### src/rtl/imem_loader_pkg.sv
// ============================================================================
// imem_loader_pkg : state encoding and constants for the instruction loader
// Rev 1.0
// ============================================================================
`default_nettype none

package imem_loader_pkg;

  typedef enum logic [2:0] {
    ST_IDLE  = 3'd0,
    ST_RECV  = 3'd1,
    ST_WRITE = 3'd2,
    ST_CHECK = 3'd3,
    ST_DONE  = 3'd4
  } state_e;

  localparam int          BYTES_PER_WORD = 4;

  localparam state_e      RST_STATE = ST_IDLE;
  localparam logic [31:0] RST_WORD  = 32'h0000_0000;
  localparam logic        RST_BIT   = 1'b0;

endpackage

`default_nettype wire

### src/rtl/imem_loader_packer.sv
// ============================================================================
// byte_packer : shifts stream bytes into a big-endian 32-bit word
// Rev 1.0
// ============================================================================
`default_nettype none

module byte_packer
  import imem_loader_pkg::*;
(
  input  logic        clk_i,
  input  logic        rst_i,
  input  logic        clear_i,
  input  logic        shift_i,
  input  logic [7:0]  byte_i,
  output logic        complete_o,
  output logic [31:0] word_o
);

  // Only the three earlier bytes need storage; the fourth is taken straight
  // from the input so the word is available on the accepting edge.
  logic [23:0] shift_q;
  logic [1:0]  cnt_q;

  always_ff @(posedge clk_i or posedge rst_i) begin
    if (rst_i) begin
      shift_q <= RST_WORD[23:0];
      cnt_q   <= 2'd0;
    end else if (clear_i) begin
      shift_q <= RST_WORD[23:0];
      cnt_q   <= 2'd0;
    end else if (shift_i) begin
      shift_q <= {shift_q[15:0], byte_i};
      cnt_q   <= cnt_q + 2'd1;
    end
  end

  assign complete_o = shift_i && (cnt_q == 2'(BYTES_PER_WORD - 1));
  assign word_o     = {shift_q, byte_i};

endmodule

`default_nettype wire

### src/rtl/imem_loader.sv
// ============================================================================
// imem_loader : byte-stream instruction memory loader, holds the core meanwhile
// Optional trailing XOR checksum byte when LOADER_CHECKSUM_EN is defined.
// Rev 1.0
// ============================================================================
`default_nettype none

module imem_loader
  import imem_loader_pkg::*;
#(
  parameter int DEPTH = 512
) (
  input  logic        Clk,
  input  logic        Reset,
  input  logic        Start,
  input  logic [31:0] BaseAddress,
  input  logic [15:0] WordCount,
  input  logic [7:0]  ByteIn,
  input  logic        ByteValid,
  output logic        ByteReady,
  output logic        WrEn,
  output logic [31:0] WrAddress,
  output logic [31:0] WrData,
  output logic        CpuHold,
  output logic        Busy,
  output logic        Done,
  output logic        Error
);

  state_e      state_q;
  logic [31:0] base_q;
  logic [15:0] count_q;
  logic [15:0] idx_q;
  logic        ready_q;
  logic        wren_q;
  logic [31:0] wraddr_q;
  logic [31:0] wrdata_q;
  logic        busy_q;
  logic        done_q;
  logic        error_q;
`ifdef LOADER_CHECKSUM_EN
  logic [7:0]  csum_q;
`endif

  logic        w_accept;
  logic        w_shift;
  logic        w_clear;
  logic        w_word_done;
  logic [31:0] w_word;
  logic [31:0] w_addr;
  logic [32:0] w_word_index;
  logic        w_overflow;
  logic [16:0] w_idx_inc;

  assign w_accept = ByteValid && ready_q;
  assign w_shift  = w_accept && (state_q == ST_RECV);
  assign w_clear  = Start && (state_q == ST_IDLE);

  byte_packer u_packer (
    .clk_i      (Clk),
    .rst_i      (Reset),
    .clear_i    (w_clear),
    .shift_i    (w_shift),
    .byte_i     (ByteIn),
    .complete_o (w_word_done),
    .word_o     (w_word)
  );

  // Address wraps modulo 2^32; the range check is done in 33 bits so a
  // base near the top of the address space cannot alias back into range.
  assign w_addr       = base_q + {14'd0, idx_q, 2'b00};
  assign w_word_index = {3'd0, base_q[31:2]} + {17'd0, idx_q};
  assign w_overflow   = (w_word_index >= 33'(DEPTH));
  assign w_idx_inc    = {1'b0, idx_q} + 17'd1;

  always_ff @(posedge Clk or posedge Reset) begin
    if (Reset) begin
      state_q  <= RST_STATE;
      base_q   <= RST_WORD;
      count_q  <= 16'd0;
      idx_q    <= 16'd0;
      ready_q  <= RST_BIT;
      wren_q   <= RST_BIT;
      wraddr_q <= RST_WORD;
      wrdata_q <= RST_WORD;
      busy_q   <= RST_BIT;
      done_q   <= RST_BIT;
      error_q  <= RST_BIT;
`ifdef LOADER_CHECKSUM_EN
      csum_q   <= 8'h00;
`endif
    end else begin
      wren_q <= 1'b0;
      done_q <= 1'b0;
      case (state_q)
        ST_IDLE: begin
          if (Start) begin
            base_q  <= {BaseAddress[31:2], 2'b00};
            count_q <= WordCount;
            idx_q   <= 16'd0;
            error_q <= 1'b0;
            busy_q  <= 1'b1;
`ifdef LOADER_CHECKSUM_EN
            csum_q  <= 8'h00;
`endif
            if (WordCount == 16'd0) begin
`ifdef LOADER_CHECKSUM_EN
              state_q <= ST_CHECK;
              ready_q <= 1'b1;
`else
              state_q <= ST_DONE;
              done_q  <= 1'b1;
`endif
            end else begin
              state_q <= ST_RECV;
              ready_q <= 1'b1;
            end
          end
        end
        ST_RECV: begin
`ifdef LOADER_CHECKSUM_EN
          if (w_shift) csum_q <= csum_q ^ ByteIn;
`endif
          if (w_word_done) begin
            state_q  <= ST_WRITE;
            ready_q  <= 1'b0;
            wren_q   <= !w_overflow;
            wraddr_q <= w_addr;
            wrdata_q <= w_word;
            if (w_overflow) error_q <= 1'b1;
          end
        end
        ST_WRITE: begin
          idx_q <= w_idx_inc[15:0];
          if (w_idx_inc < {1'b0, count_q}) begin
            state_q <= ST_RECV;
            ready_q <= 1'b1;
          end else begin
`ifdef LOADER_CHECKSUM_EN
            state_q <= ST_CHECK;
            ready_q <= 1'b1;
`else
            state_q <= ST_DONE;
            done_q  <= 1'b1;
`endif
          end
        end
`ifdef LOADER_CHECKSUM_EN
        ST_CHECK: begin
          if (w_accept) begin
            ready_q <= 1'b0;
            if (ByteIn != csum_q) error_q <= 1'b1;
            state_q <= ST_DONE;
            done_q  <= 1'b1;
          end
        end
`endif
        ST_DONE: begin
          busy_q  <= 1'b0;
          state_q <= ST_IDLE;
        end
        default: begin
          state_q <= ST_IDLE;
          ready_q <= 1'b0;
          busy_q  <= 1'b0;
        end
      endcase
    end
  end

  assign ByteReady = ready_q;
  assign WrEn      = wren_q;
  assign WrAddress = wraddr_q;
  assign WrData    = wrdata_q;
  assign Busy      = busy_q;
  assign CpuHold   = busy_q;
  assign Done      = done_q;
  assign Error     = error_q;

endmodule

`default_nettype wire

### config.mk
export PLATFORM = ihp-sg13g2
export DESIGN_NAME = imem_loader
export DESIGN_NICKNAME = d
export VERILOG_FILES = /design/src/rtl/imem_loader_pkg.sv /design/src/rtl/imem_loader_packer.sv /design/src/rtl/imem_loader.sv
export SDC_FILE = /design/constraint.sdc
export NUM_CORES = 1
export LEC_CHECK = 0
export BUFFER_PORTS_ARGS = -buffer_cell sg13g2_buf_2
export CAP_MARGIN = 20
export CELL_PAD_IN_SITES_DETAIL_PLACEMENT = 1
export CELL_PAD_IN_SITES_GLOBAL_PLACEMENT = 1
export CORE_ASPECT_RATIO = 0.9
export CORE_UTILIZATION = 50
export CTS_CLUSTER_SIZE = 8
export DETAILED_ROUTE_END_ITERATION = 12
export PLACE_DENSITY_LB_ADDON = 0.1
export SKIP_LAST_GASP = 1
export SLEW_MARGIN = 20
export SYNTH_ARGS = -nofsm -noshare
export SYNTH_HDL_FRONTEND = slang
export SYNTH_SLANG_ARGS = --single-unit
### constraint.sdc
create_clock -name Clk -period 6.4 [get_ports Clk]
set_clock_uncertainty 0.1 [all_clocks]
set_input_delay 1.28 -clock Clk [delete_from_list [all_inputs] [get_ports Clk]]
set_output_delay 1.28 -clock Clk [all_outputs]
set_load 0.05 [all_outputs]
==> results of run 1 <==
-- final cells by class --
| cell class | count | area share |
|---|---|---|
| sequential | 158 | 0.434 |
| tie | 2 | 0.000814 |
| clock inverter | 2 | 0.000610 |
| inverter | 27 | 0.00824 |
| clock buffer | 49 | 0.0843 |
| multi-input combinational | 627 | 0.375 |
| timing repair buffer | 208 | 0.0973 |
-- worst min-delay path: cells and delay by family, from the launching register on --
kind | cells | cell delay (ps)
flip-flops | 1 | 170
AO/OA/AOI/OAI | 1 | 40
AND/OR/NAND/NOR | 1 | 40
-- logic make-up after synthesis --
family                 count (synthesis)  synth area share
AO/OA/AOI/OAI                        199             0.127
XOR/XNOR                              50            0.0470
buffers and inverters                104            0.0652
flip-flops                           158             0.501
multiplexers                          67            0.0787
other                                  1          0.000470
AND/OR/NAND/NOR                      311             0.180
-- cell usage in the layout (no fill, tap or decap), drive strengths merged --
cell	count
a221oi	13
a21o	16
a21oi	48
buf	257
nor4	18
or3	4
or4	2
nand2	122
nor2	48
nand3b	5
o21ai	113
a22oi	9
xnor2	28
nor2b	12
dfrbpq	158
and4	6
nor3	13
and2	15
and3	5
nand3	29
tielo	2
mux2	67
nand4	9
xor2	22
nand2b	14
or2	9
inv	29
-- through the flow --
step                total power, mW  hold slack (ps)  utilization  instances  setup slack [ps]
floorplan                      2.89              177            -        891              2120
global placement               3.13              173        0.544       1022              3480
detailed placement             3.18              178        0.544       1022              3440
CTS                            4.27              185        0.594       1073              3820
global route                   4.44              194        0.594       1073              3660
finish                         4.24              183        0.594       1073              3820
-- metal layers --
| layer | up-vias | GRT usage |
|---|---|---|
| Metal1 | 3558 | - |
| Metal2 | 3190 | 0.239 |
| Metal3 | 106 | 0.145 |
| Metal4 | 0 | 0 |
| Metal5 | - | 0 |
-- registers in the layout (all words and copies together), names as in the netlist --
signal / flops
WrEn: 1
count_q: 16
u_packer.cnt_q: 2
base_q: 30
Error: 1
state_q: 3
Done: 1
u_packer.shift_q: 24
ByteReady: 1
WrAddress: 30
WrData: 32
idx_q: 16
Busy: 1
-- where the power goes --
| part | switching [mW] | total (mW) | internal [mW] |
|---|---|---|---|
| clock | 0.331 | 1.07 | 0.741 |
| combinational | 0.666 | 1.09 | 0.420 |
| sequential | 0.215 | 2.08 | 1.87 |
| total | 1.21 | 4.24 | 3.03 |
-- synth_stat cells, types with 2 or more instances --
| cell type | count | area [µm²] |
|---|---|---|
| buf_2 | 14 | 127 |
| mux2_1 | 67 | 1220 |
| a221oi_1 | 13 | 189 |
| dfrbpq_1 | 158 | 7740 |
| a22oi_1 | 9 | 97.6 |
| nor4_2 | 8 | 174 |
| nor2b_1 | 12 | 109 |
| nor3_1 | 12 | 109 |
| a21oi_1 | 45 | 408 |
| nor2_1 | 43 | 312 |
| nand3b_1 | 5 | 63.5 |
| xnor2_1 | 28 | 406 |
| o21ai_1 | 113 | 1030 |
| and2_1 | 15 | 136 |
| a21oi_2 | 3 | 43.5 |
| nand2b_1 | 14 | 127 |
| nor2_2 | 5 | 54.4 |
| inv_1 | 27 | 147 |
| and4_1 | 6 | 87.1 |
| nand3_1 | 29 | 263 |
| xor2_1 | 22 | 319 |
| and3_1 | 5 | 63.5 |
| a21o_1 | 15 | 191 |
| nor4_1 | 10 | 109 |
| buf_8 | 5 | 118 |
| buf_16 | 3 | 136 |
| nand2_2 | 2 | 21.8 |
| buf_4 | 10 | 145 |
| or4_1 | 2 | 29.0 |
| buf_1 | 44 | 319 |
| or2_1 | 8 | 72.6 |
| nand4_1 | 9 | 98.0 |
| or3_1 | 4 | 50.8 |
| nand2_1 | 120 | 871 |
-- final timing paths --
| check | start | end | slack [ps] | cells after the start |
|---|---|---|---|---|
| hold reg to reg | WrAddress[3] | WrAddress[3] | 180 | 2 |
| hold / removal | WrAddress[3] | WrAddress[3] | 180 | 2 |
| setup reg to reg | idx_q[0] | WrAddress[23] | 3910 | 11 |
| min in group asynchronous | Reset | WrAddress[24] | 1100 | 2 |
| max in group Clk | Start | base_q[21] | 3840 | 7 |
| setup / recovery | Reset | WrAddress[4] | 3820 | 8 |
==> qor.csv, run 1 <==
metric;value;unit
run status;finished with violations;
failing checks;fanout limit;
count of cell types in the netlist;39;
postcts setup bufs;0;
Final Slew Violations;0;
Avg WL per Cell;29.3;µm
Area Overhead vs Synth;15.5;%
IO Count;130;
Synth Instances;890;
Die Footprint;0.0444;mm²
Syn. warnings;1;
initial antenna violation count;0;
share of cells above drive strength 1;0.182;
global-route wire length before repair;49800;µm
worst stage delay on the critical path;250;ps
Crit path buffers/inverters;8;
Slew HR;0.770;
Vias;6854;
post-layout minimum cycle time;2580;ps
DR WL Metal3;13500;µm
Metal2 wire length;17400;µm
Yosys reg bits;158;
Max Freq;387;MHz
Slew @ Worst Pin;577;ps
IO Port Bufs;125;
Placer Congestion;0.500;
CTS Buf Count;49;
post-synthesis sequential area ratio;0.501;
critical path fanouts, max;7;
PwrDens;238;mW/mm²
GRT overflow;0;
Placement Cell Area;0.0163;mm²
RSZ-0062 raised after global routing;false;
Via density;6.39;
most frequent cell on the critical path;buf_1;
post-DP HPWL;24400;µm
Max IR drop VDD;3260;µV
CP Data Required Time;6490;ps
CP max-delay cell;buf_1;
CP Data Arrival Time;2670;ps
clock latency on the worst-skew pair;370;ps
Mean Syn Cell Area;17.4;µm²
Synth Cell Area;0.0154;mm²
tapcell count;0;
vias in the first global route;7186;
Cell Chain, Critical Path;buf_2 > inv_1 > buf_1 > buf_1 > buf_1 > buf_1 > buf_1 > buf_1;
CTS root buf;buf_8;
MaxCap Viol Count;0;
Die Ht;202;µm
Top FF cell, synth;dfrbpq_1;
gr usage total;0.0937;
Final period util;0.404;
CTS sink cnt;158;
Setup violations, final;0;
HP Class;reg2reg;
core area;0.0300;mm²
H-tree depth;5;
Reg clk slew, reported paths;30;ps
max-fanout violation count;1;
CTS tree;done;
Crit path max-delay family;buffers and inverters;
Starting Density;0.514;
highest routed metal layer;Metal4;
Fin Setup TNS;0;ps
diodes inserted;0;
Cell Rows;43;
CP Class;in2async;
multi-input logic area;0.00669;mm²
final net count;1133;
Hold Violations, Final;0;
Post-Route WL;31400;µm
initial DRC count;292;
pin count of the biggest net entering global routing;17;
Crit. End Element;asynchronous set/reset pin;
post-CTS sizing;0;
WL Metal4;532;µm
Detailed Routing Iterations Pass 1;5;
die extent in x;220;µm
Leak;774;nW
Final ANT Viol Nets;0;
clock buffer depth;3;
Worst setup SP type;input pin;
drt drc;0;
fillers;1918;
design area;0.0178;mm²
FF/Latch Area;0.00774;mm²
CTS hold repair buffers;0;
(Power assumes the default switching activity.)
==> run 2: changes to the inputs <==
ABC_AREA = 1   (was unset)
CORE_UTILIZATION = 41   (was 50)
clock period = 2.05 ns   (was 6.4 ns; I/O delays follow)
==> qor.csv, run 2 <==
metric;value;unit;change
commonest non-fill, non-tap cells in the layout;buf_1 (243), nand2_1 (168), dfrbpq_1 (154);;
CTS Buf Count;49;;unchanged
Worst setup SP type;flip-flop;;
Synth area leader;dfrbpq_1;;
Avg WL per Cell;24.2;µm;-18%
r2r setup slk;-510;ps;-4420 ps
Starting Density;0.422;;-0.0917
WHS Endpoint;base_q[24];;
HP Class;in2reg;;
Area Overhead vs Synth;32.8;%;
CTS sink cnt;158;;unchanged
CTS root buf;buf_8;;
Vias;6789;;-0.95%
clock latency on the worst-skew pair;380;ps;about the same
Largest register FFs;32;;unchanged
Fin Setup TNS;-4060;ps;-4060 ps
final hold slack;108;ps;-74.9 ps
FF/Latch Area;0.00775;mm²;about the same
gr usage total;0.0833;;-0.0104
MaxCap Viol Count;0;;unchanged
IO Count;130;;unchanged
clock buffer depth;3;;unchanged
Synth Cell Area;0.0139;mm²;-10%
vias in the first global route;7391;;+2.9%
share of the synthesized area in the top cell type;0.557;;+0.0557
CP Data Arrival Time;2700;ps;+30 ps
Setup violations, final;19;;+19
min setup slack post-route;-509;ps;-4330 ps
Top FF cell, synth;dfrbpq_1;;
CTS tree;done;;
GRT overflow;0;;unchanged
H-tree depth;5;;unchanged
Yosys reg bits;158;;unchanged
Via density;5.32;;-17%
Final period util;1.25;;
dominant cells by area after synthesis;dfrbpq_1 (56%), nand2_1 (10%), o21ai_1 (6.6%);;
hold_sp;BaseAddress[24];;
worst stage delay on the critical path;200;ps;-50 ps
initial antenna violation count;0;;unchanged
Detailed Routing Iterations Pass 1;4;;-1
drt drc;0;;unchanged
Max IR drop VDD;8400;µV;+160%
most frequent cell on the critical path;buf_1;;
count leader, synth;nand2_1;;
global-route wire length before repair;47500;µm;-4.6%
r2r endpoint;WrAddress[3];;
Post-Route WL;30800;µm;-1.9%
diodes inserted;0;;unchanged
Reg2Reg Depth;31;;+20
most common library cells after synthesis;nand2_1 (193), dfrbpq_1 (158), o21ai_1 (101), inv_1 (100), nor2_1 (70);;
Mean Syn Cell Area;16.0;µm²;-7.6%
Slew HR;0.850;;+0.0799
final net count;1336;;+18%
CP max-delay cell;dfrbpq_2;;
IO Port Bufs;125;;unchanged
failing checks;fanout limit, setup timing;;
RSZ-0062 raised after global routing;true;;
Final ANT Viol Nets;0;;unchanged
post-layout minimum cycle time;2560;ps;
CTS hold repair buffers;0;;unchanged
CP Data Required Time;2190;ps;-4300 ps
Cell Rows;45;;+4.7%
Power Total;11.5;mW;+170%
multi-input logic area;0.00537;mm²;-20%
post-synthesis sequential area ratio;0.557;;+0.0557
Die Footprint;0.0480;mm²;+8.1%
commonest non-fill, non-tap cell in the layout;buf_1;;
post-DP HPWL;22400;µm;-8.1%
Crit. End Element;flip-flop;;
pin count of the biggest net entering global routing;17;;unchanged
die extent in x;229;µm;+4.0%
fillers;2259;;+18%
Slew @ Worst Pin;377;ps;-200 ps
Leak;892;nW;+15%
Synth Instances;867;;-2.6%
Reg clk slew, reported paths;30;ps;about the same
PwrDens;623;mW/mm²;+160%
initial DRC count;241;;-17%
core area;0.0329;mm²;+9.5%
CP Class;reg2reg;;
critical path fanouts, max;2;;-5
count of cell types in the netlist;29;;-26%
Syn. warnings;1;;unchanged
Hold Violations, Final;0;;unchanged
Worst Setup SP;idx_q[0];;
share of cells above drive strength 1;0.231;;+0.0493
Critical R2R Launch;idx_q[0];;
run status;finished with violations;;
Die Ht;210;µm;+3.9%
Placer Congestion;0.507;;+1.4%
Max Freq;391;MHz;
Final Slew Violations;0;;unchanged
hold path cells;3;;+1
max-fanout violation count;1;;unchanged
tapcell count;0;;unchanged
-- run 2: how the worst max path moves through the flow --
| stage | endpoint | slack (ps) | depth (start not counted) |
|---|---|---|---|
| finish | WrAddress[3] | -510 | 31 |
| global route | WrAddress[3] | -670 | 31 |
| CTS | Error | -350 | 28 |
| detailed placement | Error | -390 | 27 |
| global placement | Error | -290 | 27 |
| floorplan | ByteReady | -160 | 33 |
-- run 2: final cells by class --
type,instances,share of cell area
multi-input cells,565,0.291
repair buffers,392,0.173
clock buffers,50,0.0819
tie cells,2,0.000786
flip-flops and latches,158,0.420
inverters,108,0.0333
clock inverters,2,0.000590
-- run 2: per-stage QoR --
step / area (µm²) / worst slack [ps] / instances / utilization
after floorplan: 13900 / -160 / 868 / -
after global placement: 16100 / -290 / 1143 / 0.489
after detailed placement: 16100 / -386 / 1143 / 0.489
after CTS: 18200 / -349 / 1261 / 0.552
after global routing: 18500 / -674 / 1277 / 0.561
final: 18500 / -509 / 1277 / 0.561
-- run 2: metal layers --
metal   vias to the layer above  wire length (µm)  track usage
Metal5                        -                 0            0
Metal4                        0               251            0
Metal3                       40             12900        0.132
Metal2                     3031             17700        0.207
Metal1                     3718                 -            -
-- run 2: cell families (layout without fill, tap and decap cells) --
| group | count (synthesis) | count (layout) | share of synthesized area |
|---|---|---|---|
| xor+xnor | 28 | 28 | 0.0292 |
| buf+inv | 143 | 552 | 0.0667 |
| mux | 32 | 32 | 0.0418 |
| compound gates | 139 | 139 | 0.0921 |
| simple gates | 366 | 366 | 0.213 |
| flops | 158 | 158 | 0.557 |
| other cells | 1 | 2 | 0.000522 |
-- run 2: power breakdown --
| part | switching [mW] | internal, mW | total [mW] |
|---|---|---|---|
| combinational | 1.53 | 0.979 | 2.51 |
| clock | 1.03 | 2.32 | 3.35 |
| sequential | 0.314 | 5.32 | 5.63 |
| total | 2.87 | 8.61 | 11.5 |
-- run 2: critical path, delay by kind of cell, from the launching register on --
family	cells	cell delay, ps
buf+inv	28	1920
flops	1	200
compound gates	1	80
xor+xnor	1	90
simple gates	1	60
-- run 2: timing repair --
| item | in CTS | in global routing |
|---|---|---|
| setup buffers | 72 | 56 |
| setup endpoints to repair | 16 | 28 |
| pin swaps | 21 | 30 |
| resized for setup | 23 | 42 |
==> run 3: changes to the inputs <==
CELL_PAD_IN_SITES_DETAIL_PLACEMENT = unset   (was 1)
CELL_PAD_IN_SITES_GLOBAL_PLACEMENT = unset   (was 1)
CORE_UTILIZATION = 50   (was 41)
PLACE_DENSITY = 0.76   (was unset)
PLACE_DENSITY_LB_ADDON = unset   (was 0.1)
==> qor.csv, run 3 (synthesized netlist as in run 2, its figures left out) <==
metric;value;unit;change
post-DP HPWL;20700;µm;-7.7%
H-tree depth;5;;unchanged
final hold slack;103;ps;-4.91 ps
Setup violations, final;21;;+2
Via density;5.52;;+3.7%
critical path fanouts, max;3;;+1
RSZ-0062 raised after global routing;true;;
CTS Buf Count;49;;unchanged
CP Class;reg2reg;;
Placer Congestion;0.511;;+0.75%
Avg WL per Cell;23.6;µm;-2.2%
Largest register FFs;32;;unchanged
initial antenna violation count;0;;unchanged
clock buffer depth;3;;unchanged
Slew HR;0.893;;+0.0429
IO Count;130;;unchanged
drt drc;0;;unchanged
clock latency on the worst-skew pair;370;ps;about the same
worst stage delay on the critical path;200;ps;about the same
CP max-delay cell;dfrbpq_2;;
core area;0.0272;mm²;-17%
max-fanout violation count;1;;unchanged
GRT overflow;0;;unchanged
Die Footprint;0.0407;mm²;-15%
initial DRC count;373;;+55%
Starting Density;0.512;;+0.0895
HP Class;in2reg;;
tapcell count;0;;unchanged
Die Ht;193;µm;-7.9%
r2r setup slk;-420;ps;+90 ps
global-route wire length before repair;47100;µm;-0.86%
Detailed Routing Iterations Pass 1;5;;+1
commonest non-fill, non-tap cells in the layout;buf_1 (220), nand2_1 (165), dfrbpq_1 (155);;
fillers;1296;;-43%
Post-Route WL;29700;µm;-3.8%
MaxCap Viol Count;0;;unchanged
CTS root buf;buf_8;;
Crit. End Element;flip-flop;;
Leak;686;nW;-23%
Slew @ Worst Pin;269;ps;-108 ps
Final Core Density;0.677;;+0.116
CTS tree;done;;
CTS sink cnt;158;;unchanged
final net count;1315;;-1.6%
share of cells above drive strength 1;0.244;;+0.0134
failing checks;fanout limit, setup timing;;
IO Port Bufs;125;;unchanged
die extent in x;211;µm;-8.0%
Reg clk slew, reported paths;30;ps;about the same
pin count of the biggest net entering global routing;17;;unchanged
Final period util;1.20;;-0.0446
commonest non-fill, non-tap cell in the layout;buf_1;;
Max IR drop VDD;10100;µV;+20%
PwrDens;624;mW/mm²;+0.21%
Cell Rows;41;;-8.9%
Vias;6927;;+2.0%
CP Data Arrival Time;2630;ps;-70 ps
Final Slew Violations;0;;unchanged
Max Freq;405;MHz;+3.7%
Worst setup SP type;flip-flop;;
most frequent cell on the critical path;nand2_2;;
Final ANT Viol Nets;0;;unchanged
gr usage total;0.0998;;+0.0165
CP Data Required Time;2210;ps;+20 ps
Hold Violations, Final;0;;unchanged
diodes inserted;0;;unchanged
run status;finished with violations;;
post-layout minimum cycle time;2470;ps;-91.4 ps
vias in the first global route;7214;;-2.4%
Area Overhead vs Synth;32.3;%;
min setup slack post-route;-418;ps;+91.4 ps
## run 3: layer usage
| metal | track usage | wire length (µm) | vias to the layer above |
|---|---|---|---|
| Metal3 | 0.147 | 12300 | 200 |
| Metal5 | 0 | 36 | - |
| Metal4 | 0.00794 | 1410 | 5 |
| Metal2 | 0.260 | 15900 | 3049 |
| Metal1 | - | - | 3673 |
## run 3: worst max-delay path, delay by kind of cell (launching register included)
kind,cells,cell delay (ps)
and+or+nand+nor,26,1770
DFF,1,200
buffers and inverters,2,190
AOI/OAI and AO/OA,1,110
## run 3: per-stage QoR
step                      setup TNS, ps  worst slack (ps)  cells  cell area (µm²)  power (mW)
final                             -3670              -418   1256            18400        11.5
after global routing              -8110              -598   1256            18400        12.0
after CTS                         -2840              -306   1275            18300        11.4
after detailed placement          -2330              -314   1123            16000        7.96
after global placement            -1400              -246   1123            16000        7.89
after floorplan                    -734              -160    868            13900        7.17
## run 3: report_power, final
part	internal [mW]	switching (mW)	total (mW)
Sequential	5.31	0.316	5.63
Combinational	0.928	1.55	2.48
Clock	2.32	1.04	3.37
## run 3: what timing repair did
item / in CTS / in global routing
gates resized for setup: 18 / 51
setup endpoints to repair: 15 / 27
gates cloned: 0 / 0
setup buffers: 101 / 22
pin swaps: 13 / 26
hold buffers: 0 / 0
## run 3: final timing paths
| check | start | end | cells past startpoint |
|---|---|---|---|
| max in group asynchronous | Reset | base_q[29] | 4 |
| min in group asynchronous | Reset | WrAddress[17] | 3 |
| worst max register to register | idx_q[1] | Error | 29 |
| worst min register to register | WrData[3] | WrData[3] | 2 |
| worst min-delay path | BaseAddress[19] | base_q[19] | 3 |
| worst max-delay path | idx_q[1] | Error | 29 |
## run 3: layout make-up
class,count,area [µm²],area share
Clock inverter,2,10.9,0.000592
Tie cell,2,14.5,0.000789
Multi-Input combinational cell,565,5420,0.295
Clock buffer,50,1510,0.0822
Sequential cell,158,7750,0.421
Inverter,108,615,0.0335
Timing Repair Buffer,371,3070,0.167
